File: src/rtl/menu_selector_pkg.sv
// menu_selector_pkg: shared top-level FSM codes, keypad key codes and helpers
package menu_selector_pkg;
  typedef enum logic [2:0] {OFF, WLCM, CH, GAME, WL, PA} top_state_t;
  localparam int KEY_W = 5;
  localparam logic [KEY_W-1:0] K_LEFT = 5'd4;
  localparam logic [KEY_W-1:0] K_OK = 5'd5;
  localparam logic [KEY_W-1:0] K_RIGHT = 5'd6;
  function automatic int max2(input int a, input int b);
    return a > b ? a : b;
  endfunction
endpackage

File: src/rtl/menu_selector_repeat_timer.sv
// repeat_timer: counts while enabled, pulses done at target and restarts from zero; cleared when disabled
module repeat_timer #(
  parameter int W = 4
) (
  input  logic         clk,
  input  logic         rst,
  input  logic         en,
  input  logic [W-1:0] target,
  output logic         done
);
  logic [W-1:0] cnt;
  assign done = en && cnt == target;
  always_ff @(posedge clk or posedge rst)
    if (rst) cnt <= '0;
    else cnt <= (!en || done) ? '0 : cnt + 1'b1;
endmodule

File: src/rtl/menu_selector.sv
// menu_selector: keypad-driven index selector with saturate/wrap, hold-to-repeat, confirm lock and range recovery
module menu_selector
  import menu_selector_pkg::*;
#(
  parameter int N_OPTS       = 5,
  parameter int SEL_W        = 3,
  parameter int STATE_W      = 3,
  parameter int ACTIVE_STATE = int'(CH),
  parameter int WRAP         = 0,
  parameter int KEY_LEFT     = int'(K_LEFT),
  parameter int KEY_RIGHT    = int'(K_RIGHT),
  parameter int KEY_OK       = int'(K_OK),
  parameter int DEFAULT_SEL  = 0,
  parameter int REPEAT_DLY   = 25000000,
  parameter int REPEAT_RATE  = 6250000
) (
  input  logic               clk,
  input  logic               rst,
  input  logic               keypad_pressed,
  input  logic [KEY_W-1:0]   key,
  input  logic [STATE_W-1:0] presente,
  output logic [SEL_W-1:0]   sel,
  output logic               sel_changed,
  output logic               confirm,
  output logic               locked
);
  localparam int TW = $clog2(max2(REPEAT_DLY, REPEAT_RATE) + 1);
  localparam logic [SEL_W-1:0] LAST = SEL_W'(N_OPTS - 1);
  localparam logic [SEL_W-1:0] DEF = SEL_W'(DEFAULT_SEL);
  localparam logic [TW-1:0] DLY_T = TW'(REPEAT_DLY == 0 ? 0 : REPEAT_DLY - 1);
  localparam logic [TW-1:0] RATE_T = TW'(REPEAT_RATE - 1);
  typedef enum logic [1:0] {IDLE, HOLD, REPEAT, WAIT_REL} st_t;
  st_t st;
  logic [KEY_W-1:0] held;
  logic [SEL_W-1:0] nxt;
  logic armed, active, same, is_left, is_right, is_ok, is_dir, cnt_en, done, recover, do_step;
  always_comb begin
    active = presente == STATE_W'(ACTIVE_STATE) && !locked;
    is_left = key == KEY_W'(KEY_LEFT);
    is_right = key == KEY_W'(KEY_RIGHT);
    is_ok = key == KEY_W'(KEY_OK);
    is_dir = is_left || is_right;
    same = keypad_pressed && key == held;
    cnt_en = active && same && (st == REPEAT || (st == HOLD && REPEAT_DLY != 0));
    recover = 32'(sel) >= N_OPTS;
    do_step = active && keypad_pressed && is_dir &&
              ((st == IDLE && armed) || ((st == HOLD || st == REPEAT) && same && done));
    nxt = is_right ? (sel == LAST ? (WRAP != 0 ? '0 : LAST) : sel + 1'b1)
                   : (sel == '0 ? (WRAP != 0 ? LAST : '0) : sel - 1'b1);
  end
  repeat_timer #(.W(TW)) u_timer (
    .clk(clk),
    .rst(rst),
    .en(cnt_en),
    .target(st == HOLD ? DLY_T : RATE_T),
    .done(done)
  );
  always_ff @(posedge clk or posedge rst)
    if (rst) begin
      st <= IDLE;
      sel <= DEF;
      sel_changed <= 1'b0;
      confirm <= 1'b0;
      locked <= 1'b0;
      held <= '0;
      armed <= 1'b0;
    end else begin
      sel_changed <= recover || (do_step && nxt != sel);
      sel <= recover ? DEF : (do_step ? nxt : sel);
      confirm <= 1'b0;
      if (!keypad_pressed) armed <= 1'b1;
      if (locked && presente != STATE_W'(ACTIVE_STATE)) locked <= 1'b0;
      if (!active) st <= IDLE;
      else case (st)
        IDLE: if (keypad_pressed && armed) begin
          held <= key;
          st <= is_dir ? HOLD : WAIT_REL;
          if (is_ok && !recover) begin
            confirm <= 1'b1;
            locked <= 1'b1;
          end
        end
        HOLD: st <= !same ? (keypad_pressed ? WAIT_REL : IDLE) : (done ? REPEAT : HOLD);
        REPEAT: st <= !same ? (keypad_pressed ? WAIT_REL : IDLE) : REPEAT;
        default: if (!keypad_pressed) st <= IDLE;
      endcase
    end
endmodule

File: config.mk
export PLATFORM = asap7
export DESIGN_NAME = menu_selector
export DESIGN_NICKNAME = d
export VERILOG_FILES = /design/src/rtl/menu_selector_pkg.sv /design/src/rtl/menu_selector_repeat_timer.sv /design/src/rtl/menu_selector.sv
export SDC_FILE = /design/constraint.sdc
export NUM_CORES = 1
export LEC_CHECK = 0
export BUFFER_PORTS_ARGS = -buffer_cell BUFx2_ASAP7_75t_R
export CORE_ASPECT_RATIO = 0.6
export CORE_MARGIN = 1
export CORE_UTILIZATION = 35
export CORNER = TC
export CTS_CLUSTER_DIAMETER = 8
export DETAILED_ROUTE_END_ITERATION = 10
export SLEW_MARGIN = 20
export SYNTH_ARGS = -nofsm -noshare
export SYNTH_HDL_FRONTEND = slang
export SYNTH_SLANG_ARGS = --single-unit
File: constraint.sdc
# times in ps, capacitances in fF
create_clock -name clk -period 1030 [get_ports clk]
set_clock_uncertainty 15 [all_clocks]
set_input_delay 206 -clock clk [delete_from_list [all_inputs] [get_ports clk]]
set_output_delay 206 -clock clk [all_outputs]
set_load 1 [all_outputs]
==> out/metrics.yaml, run 1 <==
cells_and_area:
  final_layout_size_suffix_gt1_share_pct: 22.4
  final_core_util_pct: 41.5
  fin_area_sq_um: 37.4
  area_growth_pct: 15.3
  nNetsFinal: 296
  antenna_cells: 0
sta:
  tightest_slew_ps: 122
  rsz0062_at_grt: "false"
  max_freq_mhz: 2080
  slew_viol_final: 0
  slew_headroom_pct: 61.8
  timing.final.crit_period_ps: 480
  fin_crit_sh_pct: 46.6
  final.setup.tns_ps: 0
  timing.final.hold_violations: 0
  setup_viol: 0
synth:
  synth_most_common_cell: "DFFASRHQNx1"
  yosysTopAreaCellShare_pct: 45.6
  async_flop_share_pct: 100
  ys_types: 31
  synthCells: 229
  synthFlopType: "DFFASRHQNx1"
  synth_top_cell_by_area: "DFFASRHQNx1"
  syn-cell-area_sq_um: 32.4
  ys_top_cells_by_count: "39 x DFFASRHQNx1, 31 x AND3x1, 27 x NAND2x1, 21 x INVx1, 15 x OR3x1"
  syn_avg_cell_area_sq_um: 0.141
  ys_ff_latch: 39
  synthTopCellsByArea: "DFFASRHQNx1 46%, AND3x1 8.4%, NAND2x1 7.3%"
  ys_warn_count: 1
  ys_seq_area_share_pct: 45.6
route:
  top_layer_used: "M5"
  drc_errors: 0
  vias_per_cell: 6.82
  wl_m3_microns: 243
  routed_wl_microns: 606
  drt_iter0_drc: 58
  drt-pass1-iter-count: 3
  wl_m2_microns: 291
  wl_m4_microns: 52
  route.vias.total: 2319
  drt-wirelength-per-cell_microns: 1.78
  final_antenna_net_count: 0
clock_network:
  h-tree-depth: 2
  cts_buffers: 5
  insertion_delay_ps: 57
  clockBufferDepth: 2
  cts_tree: "done"
  postCtsResizedCells: 0
  cts-root-buf: "BUFx4"
  postCtsSetupBuffers: 0
  clkSinkCount: 39
  clk_pin_slew_ps: 21
  holdBufCountCts: 0
setup_path:
  timing.rr.start: "u_timer.cnt[0]$_DFF_PP0_"
  cp-end-kind: "flop"
  r2r_cells: 7
  crit_end: "sel[1]$_DFFE_PP0P_"
  cpMostUsedCell: "AND4x1"
  r2r_setup_slack_ps: 584
  r2r_end: "u_timer.cnt[24]$_DFF_PP0_"
  crit_path_max_fanout: 8
  worstPathArrival_ps: 503
  start_kind: "input pin"
  critPathSlowestCell: "AND5x1"
  crit_chain: "BUFx2 > XOR2x2 > AND4x1 > AND4x1 > AND5x1 > OA21x2 > AO21x1 > AO221x1"
  critPathMaxStageDelay_ps: 53
  path_class: "input pin to flop"
  startpoint: "key[1]"
  cp.required_ps: 1053
pwr:
  fin_total_pwr_w: 0.0000710
  power.density_nw_per_um2: 1900
  ir_drop_v: 0.000473
  p_leak_nw: 25.8
die:
  pin_count: 17
  num_rows: 27
  fp.dieW_microns: 14.4
  core_area_sq_um: 90.1
  start_util_pct: 35.9
  fp.dieArea_sq_um: 136
  die-height_microns: 9.45
outcome:
  run_status: "finished clean"
placement:
  gp_congestion: 0.530
  portBuffers: 16
  dpl_cell_area_sq_um: 36.4
  dp_hpwl_microns: 448
grt:
  gr-total-overflow: 0
  grt_max_degree: 40
  grt_pass1_vias: 2001
  grt_pass1_wl_microns: 976
  grtUsageTotal_pct: 5.69
worst_hold_path:
  min_delay_path_depth: 1
  min_path_type: "flop to flop"
flow_run:
  maxCapViolations: 0
## critical path: cells and delay by family
kind	cells	cell delay (ps)
compound gates	3	88
xor+xnor	1	36
buf+inv	1	23
simple gates	3	148
## sequential cells by signal, summed over array words and instances, names as in the netlist
| signal | count |
|---|---|
| armed | 1 |
| confirm | 1 |
| st | 2 |
| sel_changed | 1 |
| sel | 3 |
| u_timer.cnt | 25 |
| locked | 1 |
| held | 5 |
## routing by layer
metal | vias to the layer above | track usage, %
M7 | - | 0
M6 | 0 | 0
M5 | 0 | 2.11
M4 | 20 | 2.02
M3 | 111 | 8.64
M2 | 1314 | 15.3
M1 | 874 | -
## through the flow
step           setup slack [ps]  hold slack, ps  std cells
2_1_floorplan               521            39.4        267
3_3_place_gp                497            43.4        332
3_5_place_dp                493            45.2        332
4_1_cts                     553            44.7        340
5_1_grt                     546            45.5        340
6_report                    550            45.3        340
## worst min path at each step
stage,startpoint,to,slack (ps)
2_1_floorplan,armed$_DFFE_PP0N_,armed$_DFFE_PP0N_,39
3_3_place_gp,armed$_DFFE_PP0N_,armed$_DFFE_PP0N_,43
3_5_place_dp,armed$_DFFE_PP0N_,armed$_DFFE_PP0N_,45
4_1_cts,armed$_DFFE_PP0N_,armed$_DFFE_PP0N_,45
5_1_grt,armed$_DFFE_PP0N_,armed$_DFFE_PP0N_,45
6_report,armed$_DFFE_PP0N_,armed$_DFFE_PP0N_,45
## placed cells by master (no fill, tap or decap), types with 9 or more instances in the layout
master	netlist	routed
OA21x2	10	10
AND3x1	31	31
OR3x1	15	15
NAND2x1	27	27
TIEHIx1	1	39
AO21x1	10	10
NOR2x1	9	9
AND4x1	9	9
BUFx2	5	17
INVx1	21	21
DFFASRHQNx1	39	39
## area by class of cell
cell class                      instances  area [sq um]
Clock buffer                            8         0.933
Fill cell                             463          52.8
Inverter                               21         0.919
Multi-Input combinational cell        162          16.2
Sequential cell                        39          14.8
Tap cell                               54          1.57
Tie cell                               39          1.71
Timing Repair Buffer                   17          1.25
## where the power goes
part / leakage (nW) / switching [W] / total, W / internal (W)
Clock: 1.14 / 0.0000146 / 0.0000308 / 0.0000162
Combinational: 18.8 / 0.00000555 / 0.0000102 / 0.00000463
Sequential: 5.79 / 0.00000157 / 0.0000300 / 0.0000284
Total: 25.8 / 0.0000217 / 0.0000710 / 0.0000492
## cell families (layout without fill, tap and decap cells)
kind of cell	Yosys count	in the layout	share of synthesized area (%)
and+or+nand+nor	112	112	31.5
DFF	39	39	45.6
AOI/OAI and AO/OA	40	40	13.6
xor gates and xnor gates	9	9	4.50
buffers and inverters	27	46	4.23
adders and majority gates	1	1	0.405
other	1	39	0.135
Power figures use the tool's default switching activity.
==> inputs of run 2 (changes only) <==
==> constraint.sdc (replaced) <==
# times in ps, capacitances in fF
create_clock -name clk -period 470 [get_ports clk]
set_clock_uncertainty 15 [all_clocks]
set_input_delay 94 -clock clk [delete_from_list [all_inputs] [get_ports clk]]
set_output_delay 94 -clock clk [all_outputs]
set_load 1 [all_outputs]
==> run 2 against run 1 <==
Compared with the run above: setup slack got worse by 490 ps; count of clock-buffer cells in the layout is the same; global-route usage fell by 0.072 points; combinational power grew 120%; register-to-register slack got worse by 530 ps; non-clock buffer count is 2 higher; critical path depth is 1 lower; cell area rose by 0.47%; die area unchanged; flip-flop and latch count is the same; critical path type is now flop to flop; highest routed layer unchanged.
==> out/metrics.yaml, run 2 (synthesis results as in run 1) <==
cells_and_area:
  area_growth_pct: 15.9
  largest_reg_flops: 25
  antenna_cells: 0
  top_register: "u_timer.cnt"
  nNetsFinal: 298
  largestRegisters: "u_timer.cnt x25, held x5, sel x3"
  n_fill_cell: 451
  multiInputGateArea_sq_um: 16.2
  regArea_sq_um: 14.8
  final_layout_size_suffix_gt1_share_pct: 22.9
  final_cell_mix: "39 x DFFASRHQNx1, 39 x TIEHIx1, 31 x AND3x1, 27 x NAND2x1, 21 x INVx1"
die:
  pin_count: 17
  core_area_sq_um: 90.1
  fp.dieW_microns: 14.4
  fp.dieArea_sq_um: 136
  start_util_pct: 35.9
  num_rows: 27
  die-height_microns: 9.45
worst_hold_path:
  min_delay_path_depth: 2
  hold_start: "keypad_pressed"
  min_path_type: "input pin to flop"
  holdPathEnd: "armed$_DFFE_PP0N_"
sta:
  rsz0062_at_grt: "false"
  final.setup.tns_ps: 0
  setup_viol: 0
  slew_headroom_pct: 61.4
  timing.final.hold_violations: 0
  fin_crit_sh_pct: 88.1
  timing.final.crit_period_ps: 414
  slew_viol_final: 0
  tightest_slew_ps: 123
  max_freq_mhz: 2410
outcome:
  run_status: "finished clean"
setup_path:
  start_kind: "flop"
  cp.required_ps: 495
  path_class: "flop to flop"
  worstPathArrival_ps: 439
  r2r_end: "u_timer.cnt[24]$_DFF_PP0_"
  cp-end-kind: "flop"
  crit_path_max_fanout: 7
  r2r_cells: 7
  r2r_setup_slack_ps: 56
  timing.rr.start: "u_timer.cnt[4]$_DFF_PP0_"
route:
  wl_m3_microns: 237
  final_antenna_net_count: 0
  drt-wirelength-per-cell_microns: 1.74
  vias_per_cell: 6.70
  wl_m2_microns: 293
  drt_iter0_drc: 44
  drt-pass1-iter-count: 2
  drc_errors: 0
  route.vias.total: 2291
  wl_m4_microns: 48
  routed_wl_microns: 596
  top_layer_used: "M5"
placement:
  portBuffers: 16
  dp_hpwl_microns: 439
  gp_congestion: 0.546
grt:
  grtUsageTotal_pct: 5.62
  grt_pass1_vias: 1960
  grt_max_degree: 40
  grt_pass1_wl_microns: 961
  gr-total-overflow: 0
clock_network:
  insertion_delay_ps: 56
  clk_pin_slew_ps: 23
  postCtsResizedCells: 0
  cts_tree: "done"
  postCtsSetupBuffers: 0
  holdBufCountCts: 0
  clkSinkCount: 39
  cts-root-buf: "BUFx4"
  h-tree-depth: 2
  cts_buffers: 5
  clockBufferDepth: 2
pwr:
  fin_total_pwr_w: 0.000155
  p_leak_nw: 26.2
  power.density_nw_per_um2: 4120
  ir_drop_v: 0.00143
flow_run:
  maxCapViolations: 0
-- run 2: critical path: stages, from the launching register on --
cell         delay (ps)
DFFASRHQNx1          75
OR5x1                67
OR5x1                56
OR4x2                61
OR3x1                46
OR3x1                40
XNOR2x1              16
AND2x4               20
-- run 2: stage by stage --
| step | hold slack [ps] | area, sq um | setup WS [ps] | cells | util [%] |
|---|---|---|---|---|---|
| 2_1_floorplan | 39.4 | 34.1 | 57.3 | 267 | - |
| 3_3_place_gp | 42.2 | 36.6 | 68.9 | 334 | 40.6 |
| 3_5_place_dp | 42.1 | 36.6 | 62.0 | 334 | 40.6 |
| 4_1_cts | 38.6 | 37.5 | 57.3 | 342 | 41.6 |
| 5_1_grt | 37.9 | 37.5 | 46.5 | 342 | 41.6 |
| 6_report | 40.4 | 37.5 | 55.7 | 342 | 41.6 |
-- run 2: power by group --
group          leakage (nW)  internal [W]  switching [W]
combinational          19.2     0.0000101      0.0000122
clock                  1.14     0.0000355      0.0000310
sequential             5.79     0.0000623     0.00000341
-- run 2: worst max-delay path by stage --
| stage | start | to | slack [ps] | cells past startpoint |
|---|---|---|---|---|
| 2_1_floorplan | u_timer.cnt[3]$_DFF_PP0_ | u_timer.cnt[24]$_DFF_PP0_ | 57 | 8 |
| 3_3_place_gp | u_timer.cnt[4]$_DFF_PP0_ | u_timer.cnt[24]$_DFF_PP0_ | 69 | 7 |
| 3_5_place_dp | u_timer.cnt[4]$_DFF_PP0_ | u_timer.cnt[24]$_DFF_PP0_ | 62 | 7 |
| 4_1_cts | u_timer.cnt[4]$_DFF_PP0_ | u_timer.cnt[24]$_DFF_PP0_ | 57 | 7 |
| 5_1_grt | u_timer.cnt[0]$_DFF_PP0_ | u_timer.cnt[24]$_DFF_PP0_ | 47 | 7 |
| 6_report | u_timer.cnt[4]$_DFF_PP0_ | u_timer.cnt[24]$_DFF_PP0_ | 56 | 7 |
-- run 2: cell type report --
| cell class | instances | area share, % |
|---|---|---|
| inverter | 21 | 2.45 |
| tap | 54 | 4.19 |
| sequential | 39 | 39.4 |
| tie | 39 | 4.54 |
| timing repair buffer | 19 | 3.81 |
| multi-input combinational | 162 | 43.1 |
| clock buffer | 8 | 2.49 |
-- run 2: metal layers --
| metal | vias up | GRT usage, % |
|---|---|---|
| M1 | 878 | - |
| M2 | 1278 | 15.5 |
| M3 | 115 | 8.43 |
| M4 | 20 | 1.90 |
| M5 | 0 | 1.96 |
| M6 | 0 | 0 |
| M7 | - | 0 |
==> inputs of run 3 (changes only) <==
--- a/config.mk
+++ b/config.mk
@@ -6,7 +6,6 @@
 export NUM_CORES = 1
 export LEC_CHECK = 0
 export BUFFER_PORTS_ARGS = -buffer_cell BUFx2_ASAP7_75t_R
-export CORE_ASPECT_RATIO = 0.6
 export CORE_MARGIN = 1
 export CORE_UTILIZATION = 35
 export CORNER = TC
==> run 3 against run 2 <==
Compared with the run above: cell count rose by 4.4%; largest power group is now registers; sequential power barely moved; cell area rose by 0.74%; hold slack got worse by 0.87 ps; count of clock-buffer cells in the layout fell by 1; setup slack got worse by 0.20 ps; global-route usage fell by 0.44 points; die area fell by 0.93%; via count fell by 0.96%; critical path depth did not move; clock power fell by 14%; flip-flop and latch count did not move.
==> out/metrics.yaml, run 3 (synthesis results as in run 1) <==
outcome:
  run_status: "finished clean"
route:
  drt-pass1-iter-count: 4
  vias_per_cell: 6.36
  routed_wl_microns: 551
  wl_m3_microns: 262
  wl_m4_microns: 29
  route.vias.total: 2269
  drc_errors: 0
  final_antenna_net_count: 0
  drt-wirelength-per-cell_microns: 1.54
  drt_iter0_drc: 87
  wl_m2_microns: 236
clock_network:
  cts-root-buf: "BUFx2"
  cts_buffers: 5
  clk_pin_slew_ps: 35
  postCtsSetupBuffers: 0
  clockBufferDepth: 2
  holdBufCountCts: 0
  cts_tree: "done"
  h-tree-depth: 2
  insertion_delay_ps: 53
  postCtsResizedCells: 0
  clkSinkCount: 39
setup_path:
  timing.rr.start: "u_timer.cnt[4]$_DFF_PP0_"
  path_class: "flop to flop"
  cp-end-kind: "flop"
  start_kind: "flop"
  crit_chain: "OR5x1 > OR5x1 > OR4x2 > OR3x1 > OR3x1 > XNOR2x1 > AND2x4"
  crit_buf_inv: 0
  crit_path_max_fanout: 7
  critPathMaxStageDelay_ps: 79
  worstPathArrival_ps: 441
  critPathSlowestCell: "DFFASRHQNx1"
  startpoint: "u_timer.cnt[4]$_DFF_PP0_"
  cp.required_ps: 496
  crit_family: "simple AND/OR/NAND/NOR gates"
die:
  start_util_pct: 35.9
  pin_count: 17
  core_area_sq_um: 90.3
  num_rows: 35
  fp.dieArea_sq_um: 135
  fp.dieW_microns: 11.6
  die-height_microns: 11.6
grt:
  grt_pass1_vias: 1995
  grtUsageTotal_pct: 5.18
  grt_pass1_wl_microns: 925
  grt_max_degree: 40
  gr-total-overflow: 0
pwr:
  fin_total_pwr_w: 0.000145
  power.density_nw_per_um2: 3840
  p_leak_nw: 25.9
  ir_drop_v: 0.00121
sta:
  slew_viol_final: 0
  slew_headroom_pct: 63.6
  timing.final.hold_violations: 0
  tightest_slew_ps: 116
  fin_crit_sh_pct: 88.2
  final.setup.tns_ps: 0
  rsz0062_at_grt: "false"
  setup_viol: 0
  timing.final.crit_period_ps: 414
  max_freq_mhz: 2410
placement:
  post-place-cells: 350
  dp_hpwl_microns: 411
  dpl_cell_area_sq_um: 37.1
  portBuffers: 16
  gp_congestion: 0.550
cells_and_area:
  final_layout_size_suffix_gt1_share_pct: 22.6
  final_core_util_pct: 41.9
  top_register: "u_timer.cnt"
  largest_reg_flops: 25
  antenna_cells: 0
  fin_area_sq_um: 37.8
  n_fill_cell: 461
  final_cell_mix: "39 x DFFASRHQNx1, 39 x TIEHIx1, 31 x AND3x1, 27 x NAND2x1"
  nNetsFinal: 298
  area_growth_pct: 16.7
  largestRegisters: "u_timer.cnt x25, held x5, sel x3"
  final_cells: 357
worst_hold_path:
  min_path_type: "input pin to flop"
  hold_start: "keypad_pressed"
flow_run:
  maxCapViolations: 0
[run 3: metrics by stage]
stage	worst slack (ps)	hold WS, ps
2_1_floorplan	57.3	39.4
3_3_place_gp	47.5	42.1
3_5_place_dp	43.4	43.4
4_1_cts	54.7	38.2
5_1_grt	42.3	36.7
6_report	55.5	39.5
[run 3: final timing paths]
check | to | slack (ps) | depth (start not counted)
worst max-delay path | u_timer.cnt[24]$_DFF_PP0_ | 56 | 7
worst min-delay path | armed$_DFFE_PP0N_ | 39 | 2
worst max register to register | u_timer.cnt[24]$_DFF_PP0_ | 56 | 7
worst min register to register | armed$_DFFE_PP0N_ | 41 | 1
max in group asynchronous | u_timer.cnt[2]$_DFF_PP0_ | 347 | 3
min in group asynchronous | held[4]$_DFFE_PP0P_ | 60 | 3
[run 3: area by class of cell]
type / count / area (sq um) / share of cell area, %
Multi-Input combinational cell: 162 / 16.2 / 42.8
Tap cell: 70 / 2.04 / 5.40
Sequential cell: 39 / 14.8 / 39.1
Clock buffer: 7 / 0.744 / 1.97
Timing Repair Buffer: 19 / 1.43 / 3.78
Inverter: 21 / 0.919 / 2.43
Tie cell: 39 / 1.71 / 4.51
[run 3: metal layers]
layer / vias to the layer above / track usage (%) / part of all wire [%]
M1: 876 / - / -
M2: 1272 / 12.8 / 43
M3: 102 / 9.53 / 48
M4: 19 / 1.01 / 5.3
M5: 0 / 2.14 / 4.2
M6: 0 / 0 / 0
M7: - / 0 / 0
[run 3: power breakdown]
group | internal, W | switching, W
combinational | 0.0000101 | 0.0000120
clock | 0.0000269 | 0.0000307
sequential | 0.0000620 | 0.00000337
total | 0.0000990 | 0.0000460
